## config.mk

```make
export PLATFORM = asap7
export DESIGN_NAME = accum_wr_ctrl_flat
export DESIGN_NICKNAME = d
export VERILOG_FILES = /design/src/rtl/accum_wr_ctrl_pkg.sv /design/src/rtl/accum_wr_ctrl_if.sv /design/src/rtl/accum_wr_ctrl_skew_chain.sv /design/src/rtl/accum_wr_ctrl.sv /design/src/flat_wrapper.sv
export SDC_FILE = /design/constraint.sdc
export NUM_CORES = 1
export LEC_CHECK = 0
export BUFFER_PORTS_ARGS = -buffer_cell BUFx2_ASAP7_75t_R
export CAP_MARGIN = 30
export CORE_MARGIN = 1
export CORE_UTILIZATION = 35
export CORNER = BC
export CTS_CLUSTER_SIZE = 10
export DETAILED_ROUTE_END_ITERATION = 12
export PLACE_DENSITY = 0.54
export SKIP_LAST_GASP = 1
export SYNTH_ARGS = -nofsm -noshare
export SYNTH_HDL_FRONTEND = slang
export SYNTH_SLANG_ARGS = --single-unit
export TNS_END_PERCENT = 20
```

## constraint.sdc

```tcl
# times in ps, capacitances in fF
create_clock -name clk -period 250 [get_ports clk]
set_input_delay 50 -clock clk [delete_from_list [all_inputs] [get_ports clk]]
set_output_delay 50 -clock clk [all_outputs]
set_load 2 [all_outputs]
```

## src/rtl/accum_wr_ctrl_pkg.sv

```systemverilog
// Shared parameters and FSM state encoding for the accumulator write-side controller.
// Latency: n/a (declarations only).
// Backpressure: n/a.
// Contents: default array/accumulator geometry, row/address derivation, accum_wr_state_e.
package neurex_pkg;

    localparam int DEF_SYS_COL    = 16;
    localparam int DEF_DATA_WIDTH = 16;
    localparam int DEF_ACCUM_SIZE = 1024;

    // Address width of one bank; a single-row bank still gets one address bit.
    function automatic int calc_addr_width(input int rows);
        return (rows > 1) ? $clog2(rows) : 1;
    endfunction

    localparam int DEF_ACCUM_ROW  = DEF_ACCUM_SIZE / DEF_SYS_COL;
    localparam int DEF_ADDR_WIDTH = calc_addr_width(DEF_ACCUM_ROW);

    typedef enum logic [2:0] {
        ST_IDLE  = 3'd0,
        ST_WAIT  = 3'd1,
        ST_RUN   = 3'd2,
        ST_DRAIN = 3'd3,
        ST_DONE  = 3'd4
    } accum_wr_state_e;

endpackage

```

## src/rtl/accum_wr_ctrl_if.sv

```systemverilog
// Command and per-bank strobe bundle between the write controller and the accumulator banks.
// Latency: n/a (wires only).
// Backpressure: none; en is a start pulse sampled only while the controller is idle.
// master: controller side (takes the command, drives strobes/addresses, busy, done).
// slave:  issuer/bank side (drives the command, observes everything else).
interface accum_wr_ctrl_if
    import neurex_pkg::*;
#(
    parameter int SYS_COL    = DEF_SYS_COL,
    parameter int DATA_WIDTH = DEF_DATA_WIDTH,
    parameter int ADDR_WIDTH = DEF_ADDR_WIDTH
);
    logic                  en;
    logic                  accumulate;
    logic [DATA_WIDTH-1:0] num_row;
    logic [7:0]            first_lat;
    logic [ADDR_WIDTH-1:0] accum_rd_addr [0:SYS_COL-1];
    logic [SYS_COL-1:0]    accum_rd_en;
    logic [ADDR_WIDTH-1:0] accum_wr_addr [0:SYS_COL-1];
    logic [SYS_COL-1:0]    accum_wr_en;
    logic [SYS_COL-1:0]    accum_add_en;
    logic                  busy;
    logic                  done;

    modport master (
        input  en, accumulate, num_row, first_lat,
        output accum_rd_addr, accum_rd_en, accum_wr_addr, accum_wr_en, accum_add_en,
        output busy, done
    );

    modport slave (
        output en, accumulate, num_row, first_lat,
        input  accum_rd_addr, accum_rd_en, accum_wr_addr, accum_wr_en, accum_add_en,
        input  busy, done
    );
endinterface

```

## src/rtl/accum_wr_ctrl_skew_chain.sv

```systemverilog
// Diagonal skew: column c sees the column-0 payload delayed by c cycles.
// Latency: column 0 is combinational pass-through, column c is c register stages.
// Backpressure: none; the chain advances every cycle.
// Ports: clk, rstn (sync, active-low), in_dat (column-0 payload), col_dat[c] (column c payload).
module skew_chain #(
    parameter int SYS_COL = 16,
    parameter int WIDTH   = 8
) (
    input  logic             clk,
    input  logic             rstn,
    input  logic [WIDTH-1:0] in_dat,
    output logic [WIDTH-1:0] col_dat [0:SYS_COL-1]
);

    // stg[c] drives column c+1.
    logic [WIDTH-1:0] stg [0:SYS_COL-2];

    always_ff @(posedge clk) begin
        if (!rstn) begin
            for (int i = 0; i < SYS_COL-1; i++) begin
                stg[i] <= '0;
            end
        end else begin
            stg[0] <= in_dat;
            for (int i = 1; i < SYS_COL-1; i++) begin
                stg[i] <= stg[i-1];
            end
        end
    end

    assign col_dat[0] = in_dat;

    for (genvar c = 1; c < SYS_COL; c++) begin : g_tap
        assign col_dat[c] = stg[c-1];
    end

endmodule

```

## src/rtl/accum_wr_ctrl.sv

```systemverilog
// Accumulator write controller: skewed per-bank read-modify-write strobes, then a done pulse.
// Latency: col0 read at L+1 after the en edge, col0 write one cycle later, done at L+N+SYS_COL+1.
// Backpressure: none; en is ignored while busy, the next start is accepted the cycle after done.
// Ports: clk, rstn (sync, active-low), bus (accum_wr_ctrl_if.master: command in, strobes/busy/done out).
module accum_wr_ctrl
    import neurex_pkg::*;
#(
    parameter int SYS_COL    = DEF_SYS_COL,
    parameter int DATA_WIDTH = DEF_DATA_WIDTH,
    parameter int ACCUM_SIZE = DEF_ACCUM_SIZE
) (
    input logic             clk,
    input logic             rstn,
    accum_wr_ctrl_if.master bus
);

    localparam int ACCUM_ROW  = ACCUM_SIZE / SYS_COL;
    localparam int ADDR_WIDTH = calc_addr_width(ACCUM_ROW);
    localparam int NW         = ADDR_WIDTH + 1;          // holds 0..ACCUM_ROW
    localparam int DRN_W      = $clog2(SYS_COL + 1);
    localparam int PW         = 3 + 2*ADDR_WIDTH;        // {rd_en, rd_addr, wr_en, wr_addr, add_en}

    accum_wr_state_e       state;
    logic [7:0]            lat_cnt;
    logic [DRN_W-1:0]      drn_cnt;
    logic [ADDR_WIDTH-1:0] row;
    logic [NW-1:0]         n_rows;
    logic [NW-1:0]         n_clamp;
    logic                  acc_q;

    // Column-0 registers; iss_vld marks a read slot even when rd_en is held low (overwrite mode).
    logic                  iss_vld;
    logic                  rd_en0;
    logic [ADDR_WIDTH-1:0] rd_addr0;
    logic                  wr_en0;
    logic [ADDR_WIDTH-1:0] wr_addr0;
    logic                  add_en0;
    logic                  busy_q;
    logic                  done_q;

    assign n_clamp = (bus.num_row > DATA_WIDTH'(ACCUM_ROW)) ? NW'(ACCUM_ROW)
                                                            : bus.num_row[NW-1:0];

    // Outputs are registered from the current state, so they trail the state by one cycle.
    always_ff @(posedge clk) begin
        if (!rstn) begin
            state    <= ST_IDLE;
            lat_cnt  <= '0;
            drn_cnt  <= '0;
            row      <= '0;
            n_rows   <= '0;
            acc_q    <= 1'b0;
            iss_vld  <= 1'b0;
            rd_en0   <= 1'b0;
            rd_addr0 <= '0;
            wr_en0   <= 1'b0;
            wr_addr0 <= '0;
            add_en0  <= 1'b0;
            busy_q   <= 1'b0;
            done_q   <= 1'b0;
        end else begin
            busy_q  <= (state != ST_IDLE);
            done_q  <= (state == ST_DONE);
            iss_vld <= (state == ST_RUN);
            rd_en0  <= (state == ST_RUN) && acc_q;
            if (state == ST_RUN) begin
                rd_addr0 <= row;
            end
            // Bank read latency is one cycle: the write follows its read slot directly.
            wr_en0  <= iss_vld;
            add_en0 <= iss_vld && acc_q;
            if (iss_vld) begin
                wr_addr0 <= rd_addr0;
            end

            case (state)
                ST_IDLE: begin
                    if (bus.en) begin
                        acc_q   <= bus.accumulate;
                        n_rows  <= n_clamp;
                        row     <= '0;
                        lat_cnt <= bus.first_lat - 8'd1;
                        if (n_clamp == '0) begin
                            state <= ST_DONE;
                        end else if (bus.first_lat == 8'd0) begin
                            state <= ST_RUN;
                        end else begin
                            state <= ST_WAIT;
                        end
                    end
                end
                ST_WAIT: begin
                    if (lat_cnt == 8'd0) begin
                        state <= ST_RUN;
                    end else begin
                        lat_cnt <= lat_cnt - 8'd1;
                    end
                end
                ST_RUN: begin
                    // Row counter stops at N-1, so addresses never wrap.
                    if ({1'b0, row} == n_rows - NW'(1)) begin
                        state   <= ST_DRAIN;
                        drn_cnt <= DRN_W'(SYS_COL - 1);
                    end else begin
                        row <= row + ADDR_WIDTH'(1);
                    end
                end
                ST_DRAIN: begin
                    // Leaves on the edge that issues the last column's final write.
                    if (drn_cnt == '0) begin
                        state <= ST_DONE;
                    end else begin
                        drn_cnt <= drn_cnt - DRN_W'(1);
                    end
                end
                ST_DONE: begin
                    state <= ST_IDLE;
                end
                default: begin
                    state <= ST_IDLE;
                end
            endcase
        end
    end

    logic [PW-1:0] col0_dat;
    logic [PW-1:0] col_dat [0:SYS_COL-1];

    assign col0_dat = {rd_en0, rd_addr0, wr_en0, wr_addr0, add_en0};

    skew_chain #(
        .SYS_COL (SYS_COL),
        .WIDTH   (PW)
    ) u_skew (
        .clk     (clk),
        .rstn    (rstn),
        .in_dat  (col0_dat),
        .col_dat (col_dat)
    );

    for (genvar c = 0; c < SYS_COL; c++) begin : g_col
        assign bus.accum_rd_en[c]   = col_dat[c][PW-1];
        assign bus.accum_rd_addr[c] = col_dat[c][PW-2 -: ADDR_WIDTH];
        assign bus.accum_wr_en[c]   = col_dat[c][ADDR_WIDTH+1];
        assign bus.accum_wr_addr[c] = col_dat[c][ADDR_WIDTH:1];
        assign bus.accum_add_en[c]  = col_dat[c][0];
    end

    assign bus.busy = busy_q;
    assign bus.done = done_q;

endmodule

```

## src/flat_wrapper.sv

```systemverilog
// flat-port wrapper written by rule: the top's interface ports become plain ports
module accum_wr_ctrl_flat import neurex_pkg::*;
#(
    parameter int SYS_COL    = DEF_SYS_COL,
    parameter int DATA_WIDTH = DEF_DATA_WIDTH,
    parameter int ACCUM_SIZE = DEF_ACCUM_SIZE
)
  (clk, rstn, bus_en, bus_accumulate, bus_num_row, bus_first_lat, bus_accum_rd_addr, bus_accum_rd_en, bus_accum_wr_addr, bus_accum_wr_en, bus_accum_add_en, bus_busy, bus_done);
  accum_wr_ctrl_if #(.SYS_COL(SYS_COL), .DATA_WIDTH(DATA_WIDTH)) bus_i ();
  input logic clk;
  input logic rstn;
  input wire logic [$bits(bus_i.en)-1:0] bus_en;
  input wire logic [$bits(bus_i.accumulate)-1:0] bus_accumulate;
  input wire logic [$bits(bus_i.num_row)-1:0] bus_num_row;
  input wire logic [$bits(bus_i.first_lat)-1:0] bus_first_lat;
  output wire logic [$bits(bus_i.accum_rd_addr)-1:0] bus_accum_rd_addr;
  output wire logic [$bits(bus_i.accum_rd_en)-1:0] bus_accum_rd_en;
  output wire logic [$bits(bus_i.accum_wr_addr)-1:0] bus_accum_wr_addr;
  output wire logic [$bits(bus_i.accum_wr_en)-1:0] bus_accum_wr_en;
  output wire logic [$bits(bus_i.accum_add_en)-1:0] bus_accum_add_en;
  output wire logic [$bits(bus_i.busy)-1:0] bus_busy;
  output wire logic [$bits(bus_i.done)-1:0] bus_done;
  assign bus_i.en = bus_en;
  assign bus_i.accumulate = bus_accumulate;
  assign bus_i.num_row = bus_num_row;
  assign bus_i.first_lat = bus_first_lat;
  assign bus_accum_rd_addr = {>>{bus_i.accum_rd_addr}};
  assign bus_accum_rd_en = bus_i.accum_rd_en;
  assign bus_accum_wr_addr = {>>{bus_i.accum_wr_addr}};
  assign bus_accum_wr_en = bus_i.accum_wr_en;
  assign bus_accum_add_en = bus_i.accum_add_en;
  assign bus_busy = bus_i.busy;
  assign bus_done = bus_i.done;
  accum_wr_ctrl #(.SYS_COL(SYS_COL), .DATA_WIDTH(DATA_WIDTH), .ACCUM_SIZE(ACCUM_SIZE)) u_core (.clk(clk), .rstn(rstn), .bus(bus_i));
endmodule
```

### Word level (Yosys, flattened, before mapping)

Memory sizes are Yosys's and may differ from the RTL's.
Index checks and enable logic that the tools add are counted.

* flip-flop bits (word level): 48
* bits in latches: 0
* memory bits (writable): 225
* bits in read-only memories: 0
* input bits: 28
* output and inout port bits: 242
* logic and storage cells: 98
* memories kept: 1

* add/sub/neg operators: 5
* $mul: 0
* divide/modulo/power cells: 0
* $lt $le $gt $ge: 1
* eq/ne operators: 12
* shift-type cells: 0
* multiplexer cells: 34
* bitwise logic cells: 15
* reduce and logical (&&, ||, !) cells: 16

Memory list
* u_core.u_skew.stg: words 15, bits a word 15, read ports 15, clocked after memory_dff 0, wr ports 15, RTL line accum_wr_ctrl_skew_chain.sv:16 `logic [WIDTH-1:0] stg [0:SYS_COL-2];`

Operator list (count)
* $mux W15: 15
* $gt A16 B7 Y1 const B: 1
* $logic_not A8 Y1: 2
* $mux W8: 2
* $pmux W8 S2: 1
* $sub A8 B1 Y8 const B: 2
* $mux W3: 5
* $or A1 B1 Y1: 15
* $mux W6: 2
* $pmux W3 S4: 1
* $pmux W6 S2: 1
* $mux W5: 2
* $ne A2 B2 Y1 const B: 5
* $pmux W5 S2: 1
* $reduce_and A3 Y1: 3
* $eq A6 B7 Y1: 1
* $logic_not A7 Y1: 1
* $mux W7: 1
* $sub A7 B1 Y7 const B: 1
* $add A6 B1 Y6 const B: 1
* $eq A3 B2 Y1 const B: 2
* $reduce_bool A2 Y1: 3
* $logic_not A5 Y1: 1
* $sub A5 B1 Y5 const B: 1
* 10 further kinds: 13

### Logic depth before layout (Yosys ltp)

Gate-level depths: netlist of the first run.

* depth in word-level cells: 6
* mapped depth: 7
* mapped depth without buffers: 6

### By module

From an unflattened synthesis of the first run, not the netlist that was laid out.

* cells, all modules: 1054
* area, all modules: 142.374 um^2

Modules (own cells, without submodules)
* skew_chain: instances 1, cells each 715, area an instance 100.879 um^2, sequential area each 65.610 um^2
* accum_wr_ctrl: instances 1, cells each 339, area an instance 41.495 um^2, sequential area each 13.997 um^2

### Worst setup path before layout of the first run

No wires, ideal clock.

* path type: flip-flop to flip-flop
* start point: reg u_core.n_rows[2]
* end point: reg u_core.row[1]
* library setup time: 15.4 ps
* arrival: 210.9 ps
* required time: 234.6 ps
* setup slack: 23.7 ps
* cell stages (with the launch flop): 8
* buffers on the path: 1
* period minus slack after synthesis: 226.3 ps
* cells stage by stage: DFFHQNx1 > AND5x1 > XNOR2x2 > OR4x1 > OA31x2 > BUFx4f > NAND2x1 > AO32x1

* cells in the longest elaborated chain, start to end: 4

RTL lines
* start, declared: RTL line accum_wr_ctrl.sv:27 `logic [NW-1:0] n_rows;`
* start signal, assigned: RTL line accum_wr_ctrl.sv:80 `n_rows <= n_clamp;`
* $sub A7 B1 Y7: RTL line accum_wr_ctrl.sv:101 `if ({1'b0, row} == n_rows - NW'(1)) begin`
* $eq A6 B7 Y1: RTL line accum_wr_ctrl.sv:101
* $ne A2 B2 Y1 (no source line)
* $reduce_and A3 Y1 (no source line)
* end signal, assigned: RTL line accum_wr_ctrl.sv:105 `row <= row + ADDR_WIDTH'(1);`
* end, declared: RTL line accum_wr_ctrl.sv:26 `logic [ADDR_WIDTH-1:0] row;`

No other way between the ends.
A chain may end at the register's enable or synchronous reset.

### Worst setup path in the final report of the first run

* start point: reg u_core.state[0]
* end point: reg u_core.lat_cnt[7]

* cells in the longest elaborated chain, start to end: 3
* elaborated cells on any way between the ends: 7
* classes of those cells: eq/ne: 3; mux: 1; reduce/logical: 3

RTL lines
* start, declared: RTL line accum_wr_ctrl.sv:23 `accum_wr_state_e state;`
* start signal, assigned: RTL line accum_wr_ctrl.sv:47 `state <= ST_IDLE;`
* start signal, assigned: RTL line accum_wr_ctrl.sv:84 `state <= ST_DONE;`
* start signal, assigned: RTL line accum_wr_ctrl.sv:86 `state <= ST_RUN;`
* $eq A3 B1 Y1 / $logic_not A3 Y1 (equally long branches): RTL line accum_wr_ctrl.sv:76 `case (state)`
* $ne A2 B2 Y1 (no source line) / $reduce_bool A2 Y1 (equally long branches)
* $reduce_and A3 Y1 (no source line)
* end signal, assigned: RTL line accum_wr_ctrl.sv:82 `lat_cnt <= bus.first_lat - 8'd1;`
* end signal, assigned: RTL line accum_wr_ctrl.sv:96 `lat_cnt <= lat_cnt - 8'd1;`
* end, declared: RTL line accum_wr_ctrl.sv:24 `logic [7:0] lat_cnt;`

Several ways; a longest one is shown, not always the timed one.

==> results of run 1 <==
## metal layers
layer | share of wire | wire [um] | GRT usage | up-vias
M7 | 0 | 0 | 0 | -
M6 | 0 | 0 | 0 | 0
M5 | 0.053 | 145 | 0.02539 | 0
M4 | 0.13 | 346 | 0.04807 | 166
M3 | 0.42 | 1142 | 0.1219 | 414
M2 | 0.41 | 1117 | 0.1529 | 4074
M1 | - | - | - | 3526
## placed cells by master, fill, tap and decap left out, types with 11 or more instances in the layout
cell type  count
BUFx3         11
OA21x2        15
DFFHQNx1     273
AND3x1        14
OA211x2       13
AND2x2       248
NAND2x1       15
AO21x1        14
INVx1        272
OR4x1         12
BUFx2        279
XNOR2x2       11
BUFx8         29
AND4x1        17
## registers in the layout, summed over array words and instances, names as in the netlist
name	cells
u_core.u_skew.stg	225
u_core.drn_cnt	5
u_core.acc_q	1
u_core.bus.done	1
u_core.rd_en0	1
u_core.bus.busy	1
u_core.add_en0	1
u_core.state	3
u_core.row	6
u_core.wr_addr0	6
u_core.iss_vld	1
u_core.rd_addr0	6
u_core.wr_en0	1
u_core.n_rows	7
u_core.lat_cnt	8
## worst min path at each step
stage,cells past startpoint,end,startpoint
after floorplan,1,u_core.drn_cnt[4],u_core.drn_cnt[4]
after global placement,1,u_core.drn_cnt[4],u_core.drn_cnt[4]
after detailed placement,1,u_core.drn_cnt[4],u_core.drn_cnt[4]
after CTS,3,u_core.n_rows[1],bus_num_row[1]
after global routing,3,u_core.n_rows[4],bus_num_row[4]
final,3,u_core.n_rows[4],bus_num_row[4]
## logic make-up after synthesis
kind of cell,count (synthesis),synth area share
xor+xnor,14,0.01648
compound gates,74,0.06336
buf+inv,317,0.1126
flops,273,0.5844
simple gates,338,0.2232
## power groups by stage
stage / logic [mW] / clock network (mW) / registers [mW]
floorplan: 0.527 / 0 / 1.89
global placement: 0.630 / 0 / 1.90
detailed placement: 0.631 / 0 / 1.90
CTS: 0.634 / 1.33 / 1.85
global route: 0.662 / 1.39 / 1.86
finish: 0.632 / 1.31 / 1.85
## layout make-up
type,count,area (um2)
fill,1908,215.9
sequential,273,79.61
multi-input combinational,426,41.28
timing repair buffer,290,21.70
inverter,275,12.07
clock buffer,45,7.246
tap,144,4.199
clock inverter,1,0.1166
## metrics by stage
| step | setup WS, ps | cell area [um2] | cells |
|---|---|---|---|
| 2_1_floorplan | 23.71 | 136.2 | 1016 |
| 3_3_place_gp | 26.73 | 158.5 | 1403 |
| 3_5_place_dp | 24.40 | 158.5 | 1403 |
| 4_1_cts | 23.54 | 166.0 | 1451 |
| 5_1_grt | 18.18 | 166.2 | 1454 |
| 6_report | 22.15 | 166.2 | 1454 |
## critical path, stage by stage, from the launching register on
cell and delay [ps]:
DFFHQNx1 55, INVx2 21, AND4x1 19, OR4x2 39, OR5x2 43, OA211x2 26
AO21x2 18
==> flow_summary.json, run 1 <==
{
  "grt_setup_unrepaired": "false",
  "vias": 8180,
  "layout_worst_path_cycle_share": 0.9114,
  "pwr-share-clk": 0.344,
  "cts_root_buffer": "BUFx4",
  "n_antenna_cell": 0,
  "async_reset_ff_frac": 0,
  "die-area_um2": 472.1,
  "clock_path_buffers": 3,
  "final_nets": 1328,
  "die_x_um": 21.73,
  "finalCriticalPeriod_ps": 227.9,
  "synthCells": 1016,
  "cts_resized": 0,
  "synth.distinct_cells": 33,
  "dp.final_hpwl_um": 2119,
  "grt_max_degree": 59,
  "r2r_cells": 6,
  "gp_congestion": 0.5441,
  "core_area_um2": 382.1,
  "p_sw_uw": 951.8,
  "drtIter0Drc": 179,
  "r2r_setup_slack_ps": 22,
  "syn_area_um2": 136.2,
  "power.internal_mw": 2.838,
  "critPathKind": "reg -> reg",
  "grt_use_total": 0.07008,
  "yosysMostFrequentCell": "DFFHQNx1",
  "grt-ovfl-total": 0,
  "worst_pin_slew_ps": 100.7,
  "status": "complete, no violations",
  "synth_top_area_cell": "DFFHQNx1",
  "worst_hold_path_type": "in -> reg",
  "cts-htree-levels": 2,
  "synth_seq_cells": 273,
  "setup_tns_ps": 0,
  "cp-end-kind": "flop",
  "p_leak_nw": 109.9,
  "std_cell_rows": 72,
  "cts_tree": "done",
  "sequentialPowerShare": 0.489,
  "wl_per_cell_um": 1.891,
  "yosys_warnings": 1,
  "grt_pass1_vias": 7777,
  "io_buffers": 269,
  "initial_core_util": 0.3565,
  "cp_max_fo": 9,
  "drive_gt1_frac": 0.4931,
  "switching_share": 0.2511,
  "critPathArrivalTime_ps": 293,
  "setup.worst_path.end": "u_core.lat_cnt[7]",
  "drc": 0,
  "clk_pin_slew_worst_paths_ps": 11,
  "max-slew-margin-rel": 0.6853,
  "final-setup-viol-count": 0,
  "clk_latency_ps": 72,
  "drv_cap": 0,
  "finClkSkew_ps": 5.121,
  "max_freq_mhz": 4389,
  "finalHoldWorstSlack_ps": 5.514,
  "syn_to_final_growth_pct": 22.02,
  "combPwrFrac": 0.167,
  "r2r_start": "u_core.state[0]",
  "cp_data_required_time_ps": 315,
  "powerDensity_nw_per_um2": 22800,
  "grt_pass1_wl_um": 4165,
  "hold_viol_final": 0,
  "power_mw": 3.790,
  "vdd_ir_drop_max_uv": 6669,
  "antenna_left": 0,
  "ioPinCount": 270,
  "start_kind": "flop",
  "synth.top_cell.area_share": 0.5844,
  "synth_flop_cell": "DFFHQNx1",
  "yosysSeqAreaShare": 0.5844,
  "ys_top_cells_by_area": "DFFHQNx1 (58%), AND2x2 (16%), INVx1 (8.7%), BUFx2 (2.0%), XNOR2x2 (1.3%)",
  "reg2reg_to": "u_core.lat_cnt[7]",
  "avgSynthCellArea_um2": 0.1341,
  "startpoint": "u_core.state[0]",
  "viasPerCell": 5.626,
  "synthesis.nets": 1044,
  "cts_setup_buffers": 0,
  "totalWireLength_um": 2750,
  "die_y_um": 21.73,
  "final_core_util": 0.4350,
  "postCtsHoldBufs": 2,
  "synth_common_cells": "DFFHQNx1 (273), INVx1 (272), AND2x2 (248)",
  "cts_inserted_buffers": 34,
  "cts_sinks": 273,
  "dr.pass1.iters": 4,
  "slew_violations": 0
}
No activity file was read; power rests on OpenSTA's default activity.
==> run 2: changes to the inputs <==
--- a/config.mk
+++ b/config.mk
@@ -8,11 +8,11 @@
 export BUFFER_PORTS_ARGS = -buffer_cell BUFx2_ASAP7_75t_R
 export CAP_MARGIN = 30
 export CORE_MARGIN = 1
-export CORE_UTILIZATION = 35
+export CORE_UTILIZATION = 40
 export CORNER = BC
 export CTS_CLUSTER_SIZE = 10
 export DETAILED_ROUTE_END_ITERATION = 12
-export PLACE_DENSITY = 0.54
+export PLACE_DENSITY = 0.6
 export SKIP_LAST_GASP = 1
 export SYNTH_ARGS = -nofsm -noshare
 export SYNTH_HDL_FRONTEND = slang
==> flow_summary.json, run 2 (same netlist as run 1, synthesis figures left out) <==
{
  "clk_latency_ps": 69,
  "slew_violations": 0,
  "largest_reg_flops": 225,
  "drc": 0,
  "worst_pin_slew_ps": 116.4,
  "cts_inserted_buffers": 34,
  "cts_resized": 0,
  "cts_tree": "done",
  "grt-ovfl-total": 0,
  "grt_use_total": 0.07308,
  "ioPinCount": 270,
  "gp_congestion": 0.5412,
  "grt_pass1_vias": 7850,
  "clk_pin_slew_worst_paths_ps": 11,
  "cp_data_required_time_ps": 312,
  "seqCellArea_um2": 79.61,
  "layout_worst_path_cycle_share": 0.9547,
  "core_area_um2": 338.1,
  "multi_input_area_um2": 41.28,
  "final_core_util": 0.4911,
  "hold_viol_final": 0,
  "finalCriticalPeriod_ps": 238.7,
  "largest-register": "u_core.u_skew.stg",
  "die_x_um": 20.45,
  "max_freq_mhz": 4190,
  "critPathArrivalTime_ps": 300,
  "place_ws_ps": 14.91,
  "cp-end-kind": "flop",
  "dp.final_hpwl_um": 1937,
  "std_cell_rows": 68,
  "layout_common_cells": "BUFx2 (274), DFFHQNx1 (273), INVx1 (272)",
  "n_antenna_cell": 0,
  "viasPerCell": 5.600,
  "status": "complete, no violations",
  "setup_tns_ps": 0,
  "grt_pass1_wl_um": 3882,
  "finClkSkew_ps": 4.741,
  "vias": 8058,
  "cts_sinks": 273,
  "cts_root_buffer": "BUFx4",
  "totalWireLength_um": 2540,
  "grt_max_degree": 86,
  "antenna_left": 0,
  "final_cells": 1439,
  "worst_slack_ps": 11.33,
  "cts-htree-levels": 2,
  "cts_setup_buffers": 0,
  "wl_per_cell_um": 1.765,
  "dr.pass1.iters": 4,
  "final-setup-viol-count": 0,
  "die-area_um2": 418.4,
  "grt_setup_unrepaired": "false",
  "critPathKind": "reg -> reg",
  "largestRegisters": "u_core.u_skew.stg (225), u_core.lat_cnt (8), u_core.n_rows (7)",
  "syn_to_final_growth_pct": 21.88,
  "drv_cap": 0,
  "p_leak_nw": 110.1,
  "clock_path_buffers": 3,
  "max-slew-margin-rel": 0.6364,
  "drtIter0Drc": 218,
  "powerDensity_nw_per_um2": 23130,
  "final_common_cell": "BUFx2",
  "postCtsHoldBufs": 0,
  "final_nets": 1320,
  "start_kind": "flop",
  "vdd_ir_drop_max_uv": 7179,
  "io_buffers": 269,
  "drive_gt1_frac": 0.4904,
  "cp_max_fo": 9,
  "placed_cells": 1392,
  "fill_cells": 1693,
  "initial_core_util": 0.4029,
  "die_y_um": 20.45,
  "worst_hold_path_type": "in -> reg"
}
## run 2: cell types whose count changed in the layout (fill, tap and decap cells not counted), sizes merged
cell  previous run  this run
BUF            335       329
INV            276       275
## run 2: cell type report
cell class / count / share of cell area
clock buffers: 47 / 0.04733
inverters: 275 / 0.07271
multi-input cells: 426 / 0.2486
flip-flops and latches: 273 / 0.4795
well taps: 136 / 0.02389
repair buffers: 282 / 0.1280
## run 2: worst paths after layout
| path | start | endpoint | slack, ps | cells after the start |
|---|---|---|---|---|
| worst min register to register | u_core.drn_cnt[4] | u_core.drn_cnt[4] | 38 | 1 |
| worst max-delay path | u_core.state[1] | u_core.lat_cnt[7] | 11 | 6 |
| worst min-delay path | bus_num_row[5] | u_core.n_rows[5] | 6 | 3 |
| worst max register to register | u_core.state[1] | u_core.lat_cnt[7] | 11 | 6 |
## run 2: metal layers
metal / vias to the layer above / routed length (um) / GRT usage / part of all wire
M2: 3964 / 973 / 0.1542 / 0.38
M1: 3511 / - / - / -
M6: 0 / 0 / 0 / 0
M5: 0 / 129 / 0.02214 / 0.051
M3: 422 / 1088 / 0.1375 / 0.43
M7: - / 0 / 0 / 0
M4: 161 / 349 / 0.04691 / 0.14
## run 2: power breakdown
group	switching, mW	total (mW)	leakage (nW)	internal, mW
Combinational	0.322	0.617	58.3	0.295
Clock	0.561	1.37	6.84	0.805
Sequential	0.0549	1.86	45.0	1.80
## run 2: worst max-delay path: stages, from the launching register on
cell,delay (ps)
DFFHQNx1,58
INVx2,14
OR3x1,39
AO21x2,29
OR5x2,45
OA211x2,26
AO21x2,18
## run 2: per-stage QoR
stage | instance area, um2 | hold slack (ps) | power [mW]
after floorplan | 136.2 | 34.98 | 2.418
final | 166.0 | 6.266 | 3.840
after detailed placement | 158.2 | 37.11 | 2.525
after global routing | 166.0 | 1.437 | 3.950
after CTS | 166.0 | 2.329 | 3.867
after global placement | 158.2 | 37.04 | 2.526
==> run 3: changes to the inputs <==
--- a/config.mk
+++ b/config.mk
@@ -12,9 +12,12 @@
 export CORNER = BC
 export CTS_CLUSTER_SIZE = 10
 export DETAILED_ROUTE_END_ITERATION = 12
+export GPL_TIMING_DRIVEN = 0
 export PLACE_DENSITY = 0.6
 export SKIP_LAST_GASP = 1
 export SYNTH_ARGS = -nofsm -noshare
 export SYNTH_HDL_FRONTEND = slang
+export SYNTH_HIERARCHICAL = 1
+export SYNTH_MINIMUM_KEEP_SIZE = 0
 export SYNTH_SLANG_ARGS = --single-unit
 export TNS_END_PERCENT = 20
==> flow_summary.json, run 3 <==
{
  "grt-ovfl-total": 0,
  "finalHoldWorstSlack_ps": 6.876,
  "core_area_um2": 350.1,
  "synth.top_cell.area_share": 0.5591,
  "finalCriticalPeriod_ps": 226.6,
  "die_x_um": 20.87,
  "cts_root_buffer": "BUFx4",
  "worst_hold_path_type": "in -> reg",
  "clk_pin_slew_worst_paths_ps": 11,
  "gr-usage-m2": 0.1667,
  "max-slew-margin-rel": 0.8657,
  "hold_viol_final": 0,
  "final_cells": 1505,
  "gp_congestion": 0.5528,
  "wl_per_cell_um": 1.896,
  "yosysMostFrequentCell": "INVx1",
  "drv_cap": 0,
  "crit_slowest_cell": "DFFHQNx1",
  "die-area_um2": 435.4,
  "critPathArrivalTime_ps": 287,
  "synthCells": 1054,
  "drive_gt1_frac": 0.5026,
  "cp_data_required_time_ps": 311,
  "cts_inserted_buffers": 34,
  "slew_violations": 0,
  "critPathKind": "reg -> reg",
  "totalWireLength_um": 2853,
  "synthesis.nets": 1082,
  "largest_reg_flops": 225,
  "std_cell_rows": 69,
  "ioPinCount": 270,
  "globalRoutem3Util": 0.1552,
  "dp.final_hpwl_um": 2284,
  "grt_use_m4": 0.03469,
  "grt_pass1_vias": 8315,
  "final_common_cell": "BUFx2",
  "status": "complete, no violations",
  "worstPathCellList": "NAND2x2 -> BUFx6f -> OR3x2 -> AND4x1 -> BUFx6f -> AND4x2 -> AND3x1 -> OA31x2",
  "syn_to_final_growth_pct": 21.84,
  "p_leak_nw": 117.2,
  "start_kind": "flop",
  "ys_top_cells_by_area": "DFFHQNx1 (56%), AND2x2 (14%), INVx1 (8.4%), AND2x4 (2.3%), BUFx6f (1.9%)",
  "viasPerCell": 5.740,
  "worst_pin_slew_ps": 42.96,
  "synth_seq_cells": 273,
  "initial_core_util": 0.4067,
  "synth_top_area_cell": "DFFHQNx1",
  "grt_max_degree": 11,
  "postCtsHoldBufs": 0,
  "cp-end-kind": "flop",
  "drc": 0,
  "largest-register": "u_core/u_skew/stg",
  "vdd_ir_drop_max_uv": 5021,
  "grt_use_total": 0.07796,
  "avgSynthCellArea_um2": 0.1351,
  "setup_tns_ps": 0,
  "synth_flop_cell": "DFFHQNx1",
  "async_reset_ff_frac": 0,
  "globalRoute.busiestLayer": "M2",
  "vias": 8639,
  "drtIter0Drc": 127,
  "cp_common_cell": "BUFx6f",
  "grt_setup_unrepaired": "false",
  "cts-htree-levels": 2,
  "io_buffers": 269,
  "yosys_warnings": 34,
  "clk_latency_ps": 69,
  "cp_max_fo": 10,
  "final_nets": 1387,
  "cts_setup_buffers": 0,
  "clock_path_buffers": 3,
  "worst_slack_ps": 23.35,
  "yosysSeqAreaShare": 0.5591,
  "cts_resized": 0,
  "placed_cell_area_um2": 166.0,
  "max_stage_delay_ps": 52,
  "layout_worst_path_cycle_share": 0.9066,
  "placed_cells": 1461,
  "max_freq_mhz": 4412,
  "n_antenna_cell": 0,
  "fin_area_um2": 173.5,
  "synth.distinct_cells": 40,
  "synth_common_cells": "INVx1 (275), DFFHQNx1 (273), AND2x2 (222)",
  "powerDensity_nw_per_um2": 22550,
  "largestRegisters": "u_core/u_skew/stg (225), u_core/lat_cnt (8), u_core/n_rows (7)",
  "grt_pass1_wl_um": 4293,
  "finClkSkew_ps": 4.053,
  "die_y_um": 20.87,
  "antenna_left": 0,
  "layout_common_cells": "BUFx2 (308), INVx1 (275), DFFHQNx1 (273)",
  "final-setup-viol-count": 0,
  "cts_tree": "done",
  "place_ws_ps": 20.91,
  "syn_area_um2": 142.4,
  "dr.pass1.iters": 3,
  "cts_sinks": 273
}
-- run 3: metal layers --
metal	routed length (um)	up-vias	part of all wire
M7	0	-	0
M6	0	0	0
M5	146	0	0.051
M4	315	172	0.11
M3	1300	467	0.46
M2	1091	4314	0.38
M1	-	3686	-
-- run 3: cells by family (layout without fill, tap and decap cells) --
logic type | after synthesis | in the layout | share of synthesized area
flops | 273 | 273 | 0.5591
buf+inv | 335 | 648 | 0.1282
simple gates | 356 | 356 | 0.2374
xor+xnor | 9 | 9 | 0.01024
compound gates | 81 | 81 | 0.06503
-- run 3: layout make-up --
class	instances	area [um2]
repair buffers	269	19.61
plain buffers	60	6.226
flip-flops and latches	273	79.61
fillers	1793	176.6
well taps	138	4.024
clock buffers	43	7.363
inverters	275	12.03
clock inverters	1	0.1021
multi-input cells	446	44.51
-- run 3: critical path: cells and delay by family (launching register included) --
kind / cells / cell delay (ps)
DFF: 1 / 52
buffers and inverters: 2 / 34
and+or+nand+nor: 5 / 108
AOI/OAI and AO/OA: 1 / 22
-- run 3: path summary, 6_finish.rpt --
| kind | slack (ps) | startpoint | cells past startpoint | endpoint |
|---|---|---|---|---|
| min | 7 | bus_num_row[3] | 3 | u_core/n_rows[3] |
| max | 23 | u_core/state[2] | 8 | u_core/lat_cnt[6] |
| max reg2reg | 23 | u_core/state[2] | 8 | u_core/lat_cnt[6] |
| min reg2reg | 40 | u_core/u_skew/stg[8][12] | 2 | u_core/u_skew/stg[9][12] |
-- run 3: stage by stage --
stage            util  power [mW]
3_3_place_gp   0.4742       2.636
3_5_place_dp   0.4742       2.637
5_1_grt        0.4955       4.023
6_report       0.4955       3.912
2_1_floorplan       -       2.501
4_1_cts        0.4955       3.937
-- run 3: power by group --
group | switching [mW] | internal [mW] | leakage [nW]
Combinational | 0.391 | 0.357 | 65.7
Clock | 0.564 | 0.761 | 6.52
Sequential | 0.0461 | 1.79 | 45.0
Total | 1.00 | 2.91 | 117
